==> src/rtl/riscv_pkg.sv <==
// Shared fetch-side definitions: data width, reset vector default, PC step and alignment mask.
package riscv_pkg;

  localparam int          XLEN          = 32;
  localparam logic [31:0] RESET_VEC_DEF = 32'h0000_0000;
  localparam logic [31:0] PC_INCR       = 32'd4;
  localparam logic [1:0]  ALIGN_MASK    = 2'b11;

  typedef enum logic [2:0] {
    ST_RST   = 3'd0,
    ST_REQ   = 3'd1,
    ST_WAIT  = 3'd2,
    ST_HOLD  = 3'd3,
    ST_KILL  = 3'd4,
    ST_FAULT = 3'd5
  } fetch_state_t;

endpackage

==> src/rtl/fetch_ctrl.sv <==
// Single-outstanding instruction fetch sequencer with redirect/flush and misaligned-target fault.
// Handshake to if_valid takes at least 2 cycles; decode stalls hold the word and suppress new requests.
module fetch_ctrl #(
  parameter int          XLEN      = riscv_pkg::XLEN,
  parameter logic [31:0] RESET_VEC = riscv_pkg::RESET_VEC_DEF
) (
  input  logic            clk,
  input  logic            reset,
  output logic            imem_req_valid,
  input  logic            imem_req_ready,
  output logic [XLEN-1:0] imem_req_addr,
  input  logic            imem_rsp_valid,
  input  logic [XLEN-1:0] imem_rsp_data,
  output logic            if_valid,
  input  logic            if_ready,
  output logic [XLEN-1:0] if_pc,
  output logic [XLEN-1:0] if_instr,
  input  logic            redirect_valid,
  input  logic [XLEN-1:0] redirect_pc,
  output logic            fetch_fault
);
  import riscv_pkg::*;

  fetch_state_t    state_q, state_d;
  logic [XLEN-1:0] fetch_pc, pc_d;
  logic            req_hs;
  logic            redir_mis;
  logic            latch_rsp;

  assign req_hs    = (state_q == ST_REQ) && imem_req_ready;
  assign redir_mis = |(redirect_pc[1:0] & ALIGN_MASK);

  always_comb begin
    state_d   = state_q;
    pc_d      = fetch_pc;
    latch_rsp = 1'b0;
    unique case (state_q)
      ST_RST: state_d = ST_REQ;
      ST_REQ: begin
        if (redirect_valid) begin
          pc_d    = redirect_pc;
          state_d = req_hs ? ST_KILL : (redir_mis ? ST_FAULT : ST_REQ);
        end else if (req_hs) begin
          state_d = ST_WAIT;
        end
      end
      ST_WAIT: begin
        if (redirect_valid) begin
          pc_d    = redirect_pc;
          state_d = imem_rsp_valid ? (redir_mis ? ST_FAULT : ST_REQ) : ST_KILL;
        end else if (imem_rsp_valid) begin
          latch_rsp = 1'b1;
          state_d   = ST_HOLD;
        end
      end
      ST_HOLD: begin
        if (redirect_valid) begin
          pc_d    = redirect_pc;
          state_d = redir_mis ? ST_FAULT : ST_REQ;
        end else if (if_ready) begin
          pc_d    = fetch_pc + PC_INCR;
          state_d = ST_REQ;
        end
      end
      ST_KILL: begin
        if (redirect_valid) pc_d = redirect_pc;
        // The drained target decides whether fetch resumes or parks in FAULT.
        if (imem_rsp_valid) state_d = (|(pc_d[1:0] & ALIGN_MASK)) ? ST_FAULT : ST_REQ;
      end
      ST_FAULT: begin
        if (redirect_valid && !redir_mis) begin
          pc_d    = redirect_pc;
          state_d = ST_REQ;
        end
      end
      default: state_d = ST_RST;
    endcase
  end

  always_ff @(posedge clk) begin
    if (reset) begin
      state_q  <= ST_RST;
      fetch_pc <= RESET_VEC;
      if_pc    <= '0;
      if_instr <= '0;
    end else begin
      state_q  <= state_d;
      fetch_pc <= pc_d;
      if (latch_rsp) begin
        if_pc    <= fetch_pc;
        if_instr <= imem_rsp_data;
      end
    end
  end

  assign imem_req_valid = (state_q == ST_REQ);
  assign imem_req_addr  = fetch_pc;
  assign if_valid       = (state_q == ST_HOLD);
  assign fetch_fault    = (state_q == ST_FAULT);

endmodule

==> config.mk <==
export PLATFORM = ihp-sg13g2
export DESIGN_NAME = fetch_ctrl
export DESIGN_NICKNAME = d
export VERILOG_FILES = /design/src/rtl/riscv_pkg.sv /design/src/rtl/fetch_ctrl.sv
export SDC_FILE = /design/constraint.sdc
export NUM_CORES = 1
export LEC_CHECK = 0
export BUFFER_PORTS_ARGS = -buffer_cell sg13g2_buf_2
export CORE_MARGIN = 25
export CORE_UTILIZATION = 58
export CTS_CLUSTER_DIAMETER = 60
export DETAILED_ROUTE_END_ITERATION = 12
export PLACE_DENSITY_LB_ADDON = 0.05
export SYNTH_ARGS = -nofsm -noshare
export SYNTH_HDL_FRONTEND = slang
export SYNTH_SLANG_ARGS = --single-unit
==> constraint.sdc <==
create_clock -name clk -period 3.15 [get_ports clk]
set_clock_uncertainty 0.15 [all_clocks]
set_input_delay 0.63 -clock clk [delete_from_list [all_inputs] [get_ports clk]]
set_output_delay 0.63 -clock clk [all_outputs]
set_load 0.02 [all_outputs]
* Yosys cells after proc, flatten, opt, wreduce, memory -nomap -nowiden
Index checks and enable logic that the tools add are counted.
** Word-level totals
- Bits in registers :: 99
- Output and inout port bits :: 99
- Logic and storage cells :: 47
** Cells by class
- Add/subtract/negate cells :: 1
- Equal/unequal tests :: 10
- Multiplexer cells :: 22
- Reductions and logical operators :: 10
** Operators with widths (count)
- two-way mux 32 bit :: 5
- case mux 32 bit (4 select lines) :: 1
- two-way mux 3 bit :: 12
- adder 32 x 3 -> 32 bit (second input constant) :: 1
- case mux 3 bit (6 select lines) :: 1
- == test 3 x 2 -> 1 bit (second input constant) :: 2
- == test 3 bit (second input constant) :: 2
- inequality test 3 x 1 -> 1 bit (second input constant) :: 2
- OR reduction 2 bit :: 3
- AND reduction 5 bit :: 1
- nonzero test 4 bit :: 1
- == test 3 x 1 -> 1 bit (second input constant) :: 1
- logical NOT 3 bit :: 1
- two-way mux 1 bit :: 3
- inequality test 3 bit (second input constant) :: 1
- AND reduction 3 bit :: 1
- logical AND 1 bit :: 2
- inequality test 2 x 1 -> 1 bit (second input constant) :: 1
- inequality test 2 bit (second input constant) :: 1
- logical NOT 1 bit :: 1

* Depth between registers and ports, before layout
Gate-level depths: netlist (run 1).
- Depth in word-level cells :: 6
- Gate-level depth with buffers :: 8
- Mapped depth without buffers :: 5

* Worst setup path before layout (run 1)
OpenSTA, ideal clock, no wires.
- Path type :: input port to flip-flop
- From :: input port redirect_pc[1]
- To :: register fetch_pc[18], in the netlist imem_req_addr[18]
- Library setup time :: 0.138 ns
- Data arrival time :: 1.379 ns
- Required time :: 2.862 ns
- Slack :: 1.483 ns
- Stages :: 7
- Path buffers :: 2
- Path through :: nor2_1 -> nand3_1 -> and3_1 -> buf_1 -> buf_4 -> or2_1 -> a221oi_1
** On the way
- Word-level cells in the longest chain between the ends :: 5
** Ends and longest elaborated chain
- start: declaration :: line fetch_ctrl.sv:19 : input logic [XLEN-1:0] redirect_pc,
- OR reduction 2 bit :: line fetch_ctrl.sv:31 : assign redir_mis = |(redirect_pc[1:0] & ALIGN_MASK);
- logical NOT 1 bit :: line fetch_ctrl.sv:71 : if (redirect_valid && !redir_mis) begin
- logical AND 1 bit :: line fetch_ctrl.sv:71
- inequality test 2 x 1 -> 1 bit (no source line)
- AND reduction 3 bit (no source line)
- end signal: assignment :: line fetch_ctrl.sv:88 : fetch_pc <= pc_d;
- end: declaration :: line fetch_ctrl.sv:25 : logic [XLEN-1:0] fetch_pc, pc_d;
Every way passes these cells.
A chain may end at the register's enable or synchronous reset.

* Worst setup path in the final report (run 1)
- From :: register state_q[1]
- To :: output port if_valid
** On the way
- Word-level cells in the longest chain between the ends :: 1
** Ends and longest elaborated chain
- start: declaration :: line fetch_ctrl.sv:24 : fetch_state_t state_q, state_d;
- start signal: assignment :: line fetch_ctrl.sv:87 : state_q <= state_d;
- == test 3 x 2 -> 1 bit :: line fetch_ctrl.sv:98 : assign if_valid = (state_q == ST_HOLD);
- end: declaration :: line fetch_ctrl.sv:14 : output logic if_valid,
Every way passes these cells.

==> key figures, run 1 <==
Synthesis
  – Syn_area_per_cell: roughly 15 um^2
  – Leading area contributor after synthesis: sg13g2_dfrbpq_1
  – Register bit total from synthesis: 99
  – Most used flip-flop cell after synthesis: sg13g2_dfrbpq_1
  – Number of warnings reported in the yosys synthesis log: 1
  – Sequential fraction of the synthesis area: 0.4918
  – Main area contributors after synthesis: sg13g2_dfrbpq_1 (49%), sg13g2_nand2_1 (11%), sg13g2_a21oi_1 (9.2%)
  – Netlist Area Pre-Place: approximately 10000 um^2
  – Area share of the leading cell type in the synthesized netlist: 0.4918
  – Unique cell type count in the Yosys netlist: 33
  – Number of instances in the synthesized netlist: roughly 660

Timing
  – Post-route worst setup slack: 1.014 ns
  – Pins over their fanout limit: 1
  – Final number of max-transition violations: 0
  – TNS Setup: 0 ns
  – Shortest clock period the worst path allows after layout: about 2.1 ns
  – Measured slew at the worst slew-check pin: 0.5474 ns
  – Hold Violations, Final: 0
  – Relative slew slack: 0.7817
  – Number of endpoints failing setup at the final stage: 0
  – RSZ-0062 raised after global routing: no
  – Highest clock rate: around 470 MHz
  – Share of the clock period used by the worst path after layout: 0.6781

Worst setup path
  – Startpoint of the lowest-slack register-to-register path: imem_req_addr[9]
  – Critical path startpoint category: flop
  – Critical path endpoint category: output port
  – Data arrival time of the critical path: 1.36 ns
  – CP Class: reg -> out
  – Launching element of the worst setup path: state_q[1]
  – R2R depth: 6
  – Setup slack, reg-to-reg: approximately 1.3 ns
  – Data required time of the critical path: around 2.4 ns
  – Critical-path maximum fanout: 8

Clock tree
  – Later-pin clock latency in the skew report: approximately 0.34 ns
  – Number of buffers created by CTS: 17
  – Sinks on Clock Net: between 90 and 100
  – Master cell of the clock root buffer: sg13g2_buf_4
  – CTS tree: built
  – Post-CTS Hold Buffers: 0
  – Number of post-CTS setup repair buffers: 0
  – Clock buffer depth: 2
  – H-Tree Depth: 4
  – CTS clk-pin slew, worst paths: about 0.040 ns
  – Gates resized, CTS repair: 0

Floorplanning
  – Full die area: around 33000 um^2
  – TAP cells: 0
  – Count of pins on the block boundary: between 150 and 200
  – Rows: 34
  – Die Height: ~180 um
  – Die width: 180.4 um
  – Initial core utilization: 0.5920
  – Area of the core: ~17000 um^2

Pwr
  – Net switching share of the total power: 0.2112
  – Flop pwr share: 0.627
  – Static leakage power: 325.9 nW
  – Switching pwr: about 630 uW
  – Cell internal power dissipation: about 2.3 mW
  – Clk network pwr share: 0.246
  – Overall power: just under 3 mW
  – Gate power share: 0.127
  – Ratio of total power to cell area: about 240 nW/um^2
  – Peak supply drop: 4175 uV

Detailed routing
  – Routed length per placed instance: between 20 and 30 um
  – Antenna violation net count after detailed routing: 0
  – Detailed-route DRC error count: 0
  – Number of vias in the routed layout: about 5500
  – Number of detailed-route iterations in the first pass: 4
  – Iteration-0 DRC count of the detailed router: approximately 330
  – Post-detailed-routing wire length: between 20 and 25 mm
  – Via count normalized by instance count: around 5.8

Final layout
  – Area added between synthesis and finish: 26.15%
  – Most common cell after layout, fill and taps aside: sg13g2_buf_2
  – Commonest non-fill, non-tap cells in the layout: sg13g2_buf_2 (168), sg13g2_nand2_1 (153), sg13g2_a21oi_1 (100)
  – Non-filler cells, final: between 900 and 1000
  – Number of nets in the layout: 1011
  – Number of antenna cells inserted: 0
  – Fraction of layout cells with a size suffix above 1: 0.2048

Status
  – Outcome: complete, but fails checks
  – Violations in the final reports: fanout limit

Place
  – DP HPWL: 19.81 mm
  – Pre-CTS worst setup slack: slightly above 0.9 ns
  – Routability cong.: 0.5425
  – # port buffers: approximately 170
  – Placed cell count: a little over 900

GRT
  – Antenna violations before repair: 0
  – Total grt overflow: 0
  – First-pass GRT wire length: 37.92 mm
  – GR Util All Layers: 0.1005
  – Maximum number of pins on one net before global-route repair: 17
  – Vias in the first global route: 5518

Worst hold path
  – Worst Hold Class: reg -> reg
  – Hold wc startpoint: if_pc[2]
  – Number of cells on the worst hold path: 2

Flow run
  – Number of maximum-capacitance constraint violations: 0
## final timing paths
kind,endpoint
setup reg to reg,imem_req_addr[26]
hold / removal,if_pc[2]
hold reg to reg,if_pc[2]
setup / recovery,if_valid
## logic make-up (layout without fill, tap and decap cells)
kind of cell	count (synthesis)	after routing	synth area share
and+or+nand+nor	293	293	0.2528
AOI/OAI and AO/OA	177	177	0.1722
DFF	99	99	0.4918
buffers and inverters	77	275	0.06587
muxes	9	9	0.01656
other	1	99	0.0007360
## synth_stat cells, types with 2 or more instances
library cell     count
sg13g2_buf_4         8
sg13g2_a221oi_1      5
sg13g2_and3_1        5
sg13g2_nand4_1      13
sg13g2_buf_2        25
sg13g2_nor4_2        3
sg13g2_or2_1         9
sg13g2_mux2_1        9
sg13g2_a21o_1       10
sg13g2_nor2b_1      10
sg13g2_and2_1       15
sg13g2_nand3_1       9
sg13g2_and4_1        2
sg13g2_nand2_1     153
sg13g2_nand2b_1      5
sg13g2_or3_1         3
sg13g2_nor4_1       12
sg13g2_nor2_2        3
sg13g2_nand3b_1      5
sg13g2_o21ai_1      48
sg13g2_nor2_1       28
sg13g2_inv_1        16
sg13g2_a22oi_1      13
sg13g2_dfrbpq_1     99
sg13g2_a21oi_1     100
sg13g2_nor3_1       14
sg13g2_buf_1        27
sg13g2_nand2_2       2
## routing by layer
| metal | vias to the layer above | wire, um | global-route usage |
|---|---|---|---|
| Metal1 | 2803 | - | - |
| Metal2 | 2547 | 12860 | 0.2559 |
| Metal3 | 165 | 10770 | 0.1565 |
| Metal4 | 2 | 864 | 0.0004053 |
| Metal5 | - | 6 | 0 |
## layout make-up
type	count	area, um^2
inverter	16	87.09
timing repair buffer	229	1967
sequential	99	4850
clock buffer	17	391.9
clock inverter	13	70.76
multi-input combinational	479	4355
tie	99	718.5
fill	788	4217
## stage by stage
stage                 util  instance area, um^2  hold WS, ns
floorplan                -                10570       0.1881
global placement    0.7191                11980       0.1346
detailed placement  0.7191                11980       0.1394
CTS                 0.7468                12440       0.1495
global route        0.7468                12440       0.1646
finish              0.7468                12440       0.1458
## registers in the layout (all words and copies together) (netlist names)
register,cells
if_instr,32
if_pc,32
imem_req_addr,32
state_q,3
## worst max-delay path, cell delays in order, from the launching register on
cell	delay [ns]
sg13g2_dfrbpq_1	0.20
sg13g2_buf_1	0.17
sg13g2_buf_1	0.19
sg13g2_nand3b_1	0.25
sg13g2_inv_1	0.08
sg13g2_buf_2	0.12
## power groups by stage
stage / clock network, mW / logic [mW] / registers (mW)
after floorplan: 0 / 0.224 / 1.88
after global placement: 0 / 0.361 / 1.87
after detailed placement: 0 / 0.370 / 1.87
after CTS: 0.748 / 0.372 / 1.85
after global routing: 0.798 / 0.414 / 1.86
final: 0.730 / 0.376 / 1.86
No activity file was read; power rests on OpenSTA's default activity.
==> run 2: changes to the inputs <==
--- a/config.mk
+++ b/config.mk
@@ -7,7 +7,7 @@
 export LEC_CHECK = 0
 export BUFFER_PORTS_ARGS = -buffer_cell sg13g2_buf_2
 export CORE_MARGIN = 25
-export CORE_UTILIZATION = 58
+export CORE_UTILIZATION = 48
 export CTS_CLUSTER_DIAMETER = 60
 export DETAILED_ROUTE_END_ITERATION = 12
 export PLACE_DENSITY_LB_ADDON = 0.05
==> constraint.sdc (replaced) <==
create_clock -name clk -period 1.72 [get_ports clk]
set_clock_uncertainty 0.15 [all_clocks]
set_input_delay 0.344 -clock clk [delete_from_list [all_inputs] [get_ports clk]]
set_output_delay 0.344 -clock clk [all_outputs]
set_load 0.02 [all_outputs]
==> run 2 against run 1 <==
  * The flow still finishes with violations (fanout limit)
  * Clock power grew to 2.9 times the previous value
  * Count of clock-buffer cells in the layout stayed put
  * Cell area rose by 5.6%
  * Sequential power increased by 83%
  * Hold slack lost 0.099 ns
  * Worst setup slack lost 0.92 ns
  * Global-route usage is 1.2 points lower
  * Critical path depth unchanged
  * Non-clock buffer count is 34 higher
  * Sequential cell count is the same
  * Power is 110% higher
  * Highest routed layer unchanged
==> key figures, run 2 (synthesis results as in run 1) <==
Status
  – Outcome: complete, but fails checks
  – Violations in the final reports: fanout limit

Worst setup path
  – Top Family by Delay on Critical Path: buffers and inverters
  – CP Depth: 5 (unchanged)
  – Series of cell instances along the critical path: buf_2, buf_1, nand2b_2, nor2_2, buf_2
  – Data arrival time of the critical path: 1.13 ns (-0.23 ns)
  – CP Class: reg -> out
  – Critical path buffer and inverter count: 3 (-1)
  – Critical path endpoint category: output port
  – R2R depth: 8 (+2)
  – Data required time of the critical path: 1.23 ns (-1.14 ns)
  – Slowest Stage Delay on Critical Path: 0.24 ns (about the same)
  – Setup slack, reg-to-reg: 0.19 ns (-1.06 ns)
  – Highest-delay cell along the critical path: sg13g2_dfrbpq_1
  – Most frequent cell on the critical path: sg13g2_buf_2
  – Endpoint of the worst register-to-register path: state_q[1]
  – Startpoint of the lowest-slack register-to-register path: state_q[1]
  – Critical path startpoint category: flop
  – Critical-path maximum fanout: 8 (unchanged)

Floorplanning
  – Count of pins on the block boundary: 169 (unchanged)
  – TAP cells: 0 (unchanged)
  – Die width: 193.3 um (+7.2%)
  – Die Height: 193.3 um (+7.2%)
  – Rows: 37 (+8.8%)
  – Initial core utilization: 0.4946 (-0.09746)
  – Area of the core: 19940 um^2 (+20%)
  – Full die area: 37380 um^2 (+15%)

Detailed routing
  – Number of detailed-route iterations in the first pass: 5 (+1)
  – Routed length per placed instance: 25.16 um (-2.2%)
  – Metal2 Wirelength: 12.47 mm (-3.0%)
  – Antenna violation net count after detailed routing: 0 (unchanged)
  – Detailed-route DRC error count: 0 (unchanged)
  – Number of vias in the routed layout: 5474 (-0.78%)
  – Routed wl Metal4: 823 um (-4.7%)
  – Via count normalized by instance count: 5.552 (-4.2%)
  – Post-detailed-routing wire length: 24.81 mm (+1.3%)
  – Iteration-0 DRC count of the detailed router: 305 (-6.2%)
  – Length of routed Metal3 wiring: 11.44 mm (+6.3%)
  – Top layer reached by signal wires: Metal5

Timing
  – Hold Violations, Final: 0 (unchanged)
  – Relative slew slack: 0.8782 (+0.09651)
  – Final number of max-transition violations: 0 (unchanged)
  – Measured slew at the worst slew-check pin: 0.3054 ns (-0.2420 ns)
  – RSZ-0062 raised after global routing: no
  – Shortest clock period the worst path allows after layout: ~1.6 ns
  – Pins over their fanout limit: 1 (unchanged)
  – Number of endpoints failing setup at the final stage: 0 (unchanged)
  – Highest clock rate: a little over 600 MHz
  – Share of the clock period used by the worst path after layout: 0.9442
  – TNS Setup: 0 ns (unchanged)

Final layout
  – Area occupied by registers: 4850 um^2 (unchanged)
  – Area added between synthesis and finish: 33.23%
  – Fraction of the core area covered by cells at the end of the flow: 0.6589 (-0.08791)
  – Area occupied by multi-input gates: 4364 um^2 (+0.21%)
  – Number of nets in the layout: 1045 (+3.4%)
  – Number of antenna cells inserted: 0 (unchanged)
  – Number of inserted filler cells in the final layout: 1044 (+32%)
  – Fraction of layout cells with a size suffix above 1: 0.2120 (+0.007136)
  – Most common cell after layout, fill and taps aside: sg13g2_buf_2
  – Commonest non-fill, non-tap cells in the layout: sg13g2_buf_2 (175), sg13g2_nand2_1 (153), sg13g2_a21oi_1 (100)

Worst hold path
  – Endpoint, Worst Hold: state_q[0]
  – Number of cells on the worst hold path: 2 (unchanged)
  – Hold wc startpoint: imem_req_ready
  – Worst Hold Class: in -> reg

GRT
  – Antenna violations before repair: 0 (unchanged)
  – Maximum number of pins on one net before global-route repair: 17 (unchanged)
  – First-pass GRT wire length: 37.45 mm (-1.2%)
  – Vias in the first global route: 5610 (+1.7%)
  – GR Util All Layers: 0.08839 (-0.01206)
  – Total grt overflow: 0 (unchanged)

Place
  – # port buffers: 168 (unchanged)
  – DP HPWL: 20.38 mm (+2.9%)
  – Routability cong.: 0.5810 (+7.1%)

Clock tree
  – Sinks on Clock Net: 99 (unchanged)
  – H-Tree Depth: 4 (unchanged)
  – CTS clk-pin slew, worst paths: 0.03 ns (about the same)
  – Later-pin clock latency in the skew report: 0.30 ns (-0.04 ns)
  – Clock buffer depth: 2 (unchanged)
  – CTS tree: built
  – Master cell of the clock root buffer: sg13g2_buf_8
  – Number of buffers created by CTS: 17 (unchanged)

Pwr
  – Ratio of total power to cell area: 476.8 nW/um^2 (+100%)
  – Peak supply drop: 6354 uV (+52%)
  – Static leakage power: 496.4 nW (+52%)

Flow run
  – Number of maximum-capacitance constraint violations: 0 (unchanged)
## run 2: cell types whose count changed in the layout (fill, tap and decap cells not counted)
| cell | before | now |
|---|---|---|
| sg13g2_buf_8 | 16 | 5 |
| sg13g2_nand2b_2 | 0 | 1 |
| sg13g2_nor2_1 | 28 | 27 |
| sg13g2_buf_16 | 0 | 16 |
| sg13g2_nor2_2 | 3 | 4 |
| sg13g2_nand2b_1 | 5 | 4 |
| sg13g2_buf_1 | 61 | 83 |
| sg13g2_buf_2 | 168 | 175 |
## run 2: worst max-delay path by stage
stage               slack [ns]                 to         startpoint
floorplan                 0.29  imem_req_addr[31]  imem_req_addr[23]
global placement          0.15   imem_req_addr[5]     redirect_valid
detailed placement        0.08  imem_req_addr[18]     redirect_valid
CTS                       0.03     imem_req_valid         state_q[1]
global route             0.006     imem_req_valid         state_q[1]
finish                     0.1     imem_req_valid         state_q[1]
## run 2: area by class of cell
| class | count | area share |
|---|---|---|
| clock inverter | 13 | 0.005386 |
| timing repair buffer | 263 | 0.1750 |
| sequential | 99 | 0.3691 |
| multi-input combinational | 479 | 0.3321 |
| tie | 99 | 0.05469 |
| clock buffer | 17 | 0.05704 |
| inverter | 16 | 0.006629 |
## run 2: layer usage
| metal | track usage | up-vias |
|---|---|---|
| Metal5 | 0 | - |
| Metal4 | 0.001451 | 13 |
| Metal3 | 0.1448 | 149 |
| Metal2 | 0.2147 | 2439 |
| Metal1 | - | 2873 |
## run 2: what timing repair did
item,in CTS,in global routing
endpoints found under the setup margin,0,4
hold buffers,0,0
setup buffers,0,4
gates resized for setup,0,4
## run 2: worst reg2reg max path, stage delays in order (launching register included)
cell and delay, ns:
sg13g2_dfrbpq_1 0.27, sg13g2_buf_2 0.15, sg13g2_buf_1 0.14, sg13g2_nand3b_1 0.12
sg13g2_buf_1 0.08, sg13g2_o21ai_1 0.05, sg13g2_a221oi_1 0.25, sg13g2_o21ai_1 0.10
sg13g2_a21o_1 0.12
## run 2: power breakdown
group	total [mW]	switching, mW	internal, mW
clock network	2.12	0.709	1.41
registers	3.40	0.107	3.29
logic	0.744	0.436	0.308
## run 2: metrics by stage
stage	setup WS (ns)	hold slack, ns	instance area, um^2	cells	power, mW
6_report	0.09598	0.04695	13140	986	6.264
5_1_grt	0.006303	0.02511	13140	986	6.484
4_1_cts	0.02953	0.02761	13080	982	6.300
3_5_place_dp	0.08071	0.1404	12260	952	4.159
3_3_place_gp	0.1506	0.1358	12260	952	4.142
2_1_floorplan	0.2868	0.1881	10570	754	3.858
==> run 3: changes to the inputs <==
--- a/config.mk
+++ b/config.mk
@@ -10,6 +10,7 @@
 export CORE_UTILIZATION = 48
 export CTS_CLUSTER_DIAMETER = 60
 export DETAILED_ROUTE_END_ITERATION = 12
+export GPL_TIMING_DRIVEN = 0
 export PLACE_DENSITY_LB_ADDON = 0.05
 export SYNTH_ARGS = -nofsm -noshare
 export SYNTH_HDL_FRONTEND = slang
==> run 3 against run 2 <==
  * The run still ends with fanout limit unresolved
  * Clock power barely moved
  * Fmax fell by 1.2%
  * Cell area up 2.3%
  * Power is 1.8% higher
  * Die area is the same
  * Worst setup slack worse by 0.019 ns
==> key figures, run 3 (synthesis results as in run 1) <==
Detailed routing
  – Length of routed Metal3 wiring: 12.65 mm (+11%)
  – Iteration-0 DRC count of the detailed router: 367 (+20%)
  – Number of detailed-route iterations in the first pass: 5 (unchanged)
  – Antenna violation net count after detailed routing: 0 (unchanged)
  – Number of vias in the routed layout: 5752 (+5.1%)
  – Metal2 Wirelength: 14.06 mm (+13%)
  – Detailed-route DRC error count: 0 (unchanged)
  – Via count normalized by instance count: 5.741 (+3.4%)
  – Routed wl Metal4: 1.350 mm (+64%)
  – Post-detailed-routing wire length: 28.16 mm (+14%)
  – Routed length per placed instance: 28.10 um (+12%)

Worst setup path
  – Critical-path maximum fanout: 8 (unchanged)
  – Critical path buffer and inverter count: 7 (+4)
  – Critical path startpoint category: primary input
  – Top Family by Delay on Critical Path: buffers and inverters
  – CP Class: in -> reg
  – Highest-delay cell along the critical path: sg13g2_buf_1
  – Slowest Stage Delay on Critical Path: 0.15 ns (-0.09 ns)
  – Series of cell instances along the critical path: buf_2, buf_2, buf_1, nor2_2, nand2b_1, buf_4, buf_2, buf_2, buf_2, nor3_1, a22oi_1, o21ai_1
  – Data required time of the critical path: 1.73 ns (+0.50 ns)
  – Critical path endpoint category: flop
  – Most frequent cell on the critical path: sg13g2_buf_2
  – Data arrival time of the critical path: 1.65 ns (+0.52 ns)

GRT
  – Antenna violations before repair: 0 (unchanged)
  – Vias in the first global route: 5716 (+1.9%)
  – First-pass GRT wire length: 41.41 mm (+11%)
  – Total grt overflow: 0 (unchanged)
  – Maximum number of pins on one net before global-route repair: 17 (unchanged)
  – GR Util All Layers: 0.09998 (+0.01159)

Final layout
  – Area added between synthesis and finish: 36.25%
  – Most common cell after layout, fill and taps aside: sg13g2_buf_2
  – Number of antenna cells inserted: 0 (unchanged)
  – Area occupied by registers: 4850 um^2 (unchanged)
  – Number of inserted filler cells in the final layout: 1045 (+0.096%)
  – Fraction of layout cells with a size suffix above 1: 0.2625 (+0.05051)
  – Area of all placed cells without fillers: 13440 um^2 (+2.3%)
  – Number of nets in the layout: 1061 (+1.5%)
  – Commonest non-fill, non-tap cells in the layout: sg13g2_buf_2 (210), sg13g2_nand2_1 (153), sg13g2_a21oi_1 (99), sg13g2_dfrbpq_1 (99), sg13g2_tiehi (99)
  – Area occupied by multi-input gates: 4375 um^2 (+0.25%)

Floorplanning
  – TAP cells: 0 (unchanged)
  – Die Height: 193.3 um (unchanged)
  – Rows: 37 (unchanged)
  – Count of pins on the block boundary: 169 (unchanged)
  – Area of the core: 19940 um^2 (unchanged)
  – Full die area: 37380 um^2 (unchanged)
  – Initial core utilization: 0.4946 (unchanged)
  – Die width: 193.3 um (unchanged)

Flow run
  – Number of maximum-capacitance constraint violations: 0 (unchanged)

Clock tree
  – Later-pin clock latency in the skew report: 0.30 ns (about the same)
  – Master cell of the clock root buffer: sg13g2_buf_8
  – CTS clk-pin slew, worst paths: 0.03 ns (about the same)
  – CTS tree: built
  – Number of buffers created by CTS: 17 (unchanged)
  – H-Tree Depth: 4 (unchanged)
  – Clock buffer depth: 2 (unchanged)
  – Sinks on Clock Net: 99 (unchanged)
  – Post-CTS Hold Buffers: 0 (unchanged)

Timing
  – Highest clock rate: 608.6 MHz (-1.2%)
  – Worst slack on hold paths: 0.05619 ns (+0.009234 ns)
  – Pins over their fanout limit: 1 (unchanged)
  – Final number of max-transition violations: 0 (unchanged)
  – Number of endpoints failing setup at the final stage: 0 (unchanged)
  – Measured slew at the worst slew-check pin: 0.3190 ns (+0.01355 ns)
  – Relative slew slack: 0.8728 (-0.005405)
  – Share of the clock period used by the worst path after layout: 0.9552 (+0.01102)
  – Hold Violations, Final: 0 (unchanged)
  – RSZ-0062 raised after global routing: no
  – Shortest clock period the worst path allows after layout: 1.643 ns (+0.01896 ns)

Pwr
  – Ratio of total power to cell area: 474.5 nW/um^2 (-0.46%)
  – Static leakage power: 479.6 nW (-3.4%)
  – Peak supply drop: 10680 uV (+68%)

Status
  – Outcome: complete, but fails checks
  – Violations in the final reports: fanout limit

Worst hold path
  – Worst Hold Class: in -> reg

Place
  – DP HPWL: 22.72 mm (+11%)
  – Routability cong.: 0.5891 (+1.4%)
  – # port buffers: 167 (-0.60%)
  – Area of placed instances: 12410 um^2 (+1.2%)
-- run 3: cell count changes in the layout (fill, tap and decap cells not counted), sizes merged --
cell	delta
buf	+16
-- run 3: area by class of cell --
class / instances / share of cell area
Sequential cell: 99 / 0.3610
Multi-Input combinational cell: 479 / 0.3256
Timing Repair Buffer: 218 / 0.1492
Clock buffer: 17 / 0.05577
Tie cell: 99 / 0.05348
Buffer: 61 / 0.04321
Inverter: 16 / 0.006482
Clock inverter: 13 / 0.005267
-- run 3: per-layer routing --
metal	vias to the layer above	track usage	part of all wire
Metal5	-	0	0.0034
Metal3	214	0.1573	0.45
Metal1	2904	-	-
Metal4	8	0.0003626	0.048
Metal2	2626	0.2525	0.50
-- run 3: power by group --
group          switching (mW)  internal, mW
combinational           0.494         0.344
sequential             0.0955          3.29
clock                   0.738          1.41
-- run 3: what timing repair did --
action,4_1_cts,5_1_grt
endpoints found under the setup margin,89,84
resized for setup,22,24
pin swaps,3,1
setup buffers,6,1
-- run 3: final timing paths --
check                       from           endpoint  slack, ns  cells past startpoint
setup / recovery  redirect_valid  imem_req_addr[22]       0.08                     12
setup reg to reg      state_q[0]  imem_req_addr[22]       0.09                     11
hold / removal    imem_req_ready         state_q[0]       0.06                      2
hold reg to reg     if_instr[28]       if_instr[28]       0.14                      2
-- run 3: worst register-to-register path, stage delays in order, from the launching register on --
cell	delay, ns
sg13g2_dfrbpq_1	0.19
sg13g2_buf_4	0.10
sg13g2_buf_4	0.11
sg13g2_nand2_2	0.07
sg13g2_nand2b_1	0.10
sg13g2_buf_4	0.10
sg13g2_buf_2	0.14
sg13g2_buf_2	0.12
sg13g2_buf_2	0.12
sg13g2_nor3_1	0.12
sg13g2_a22oi_1	0.08
sg13g2_o21ai_1	0.10
-- run 3: stage by stage --
stage	power, mW	TNS (ns)	util	worst slack [ns]	cells
6_report	6.376	0	0.6739	0.07702	1002
3_3_place_gp	4.147	0	0.6062	0.03911	921
3_5_place_dp	4.209	-30.97	0.6223	-0.4465	965
2_1_floorplan	3.858	0	-	0.2868	754
4_1_cts	6.376	0	0.6685	0.007755	1001
5_1_grt	6.576	0	0.6739	0.004392	1002
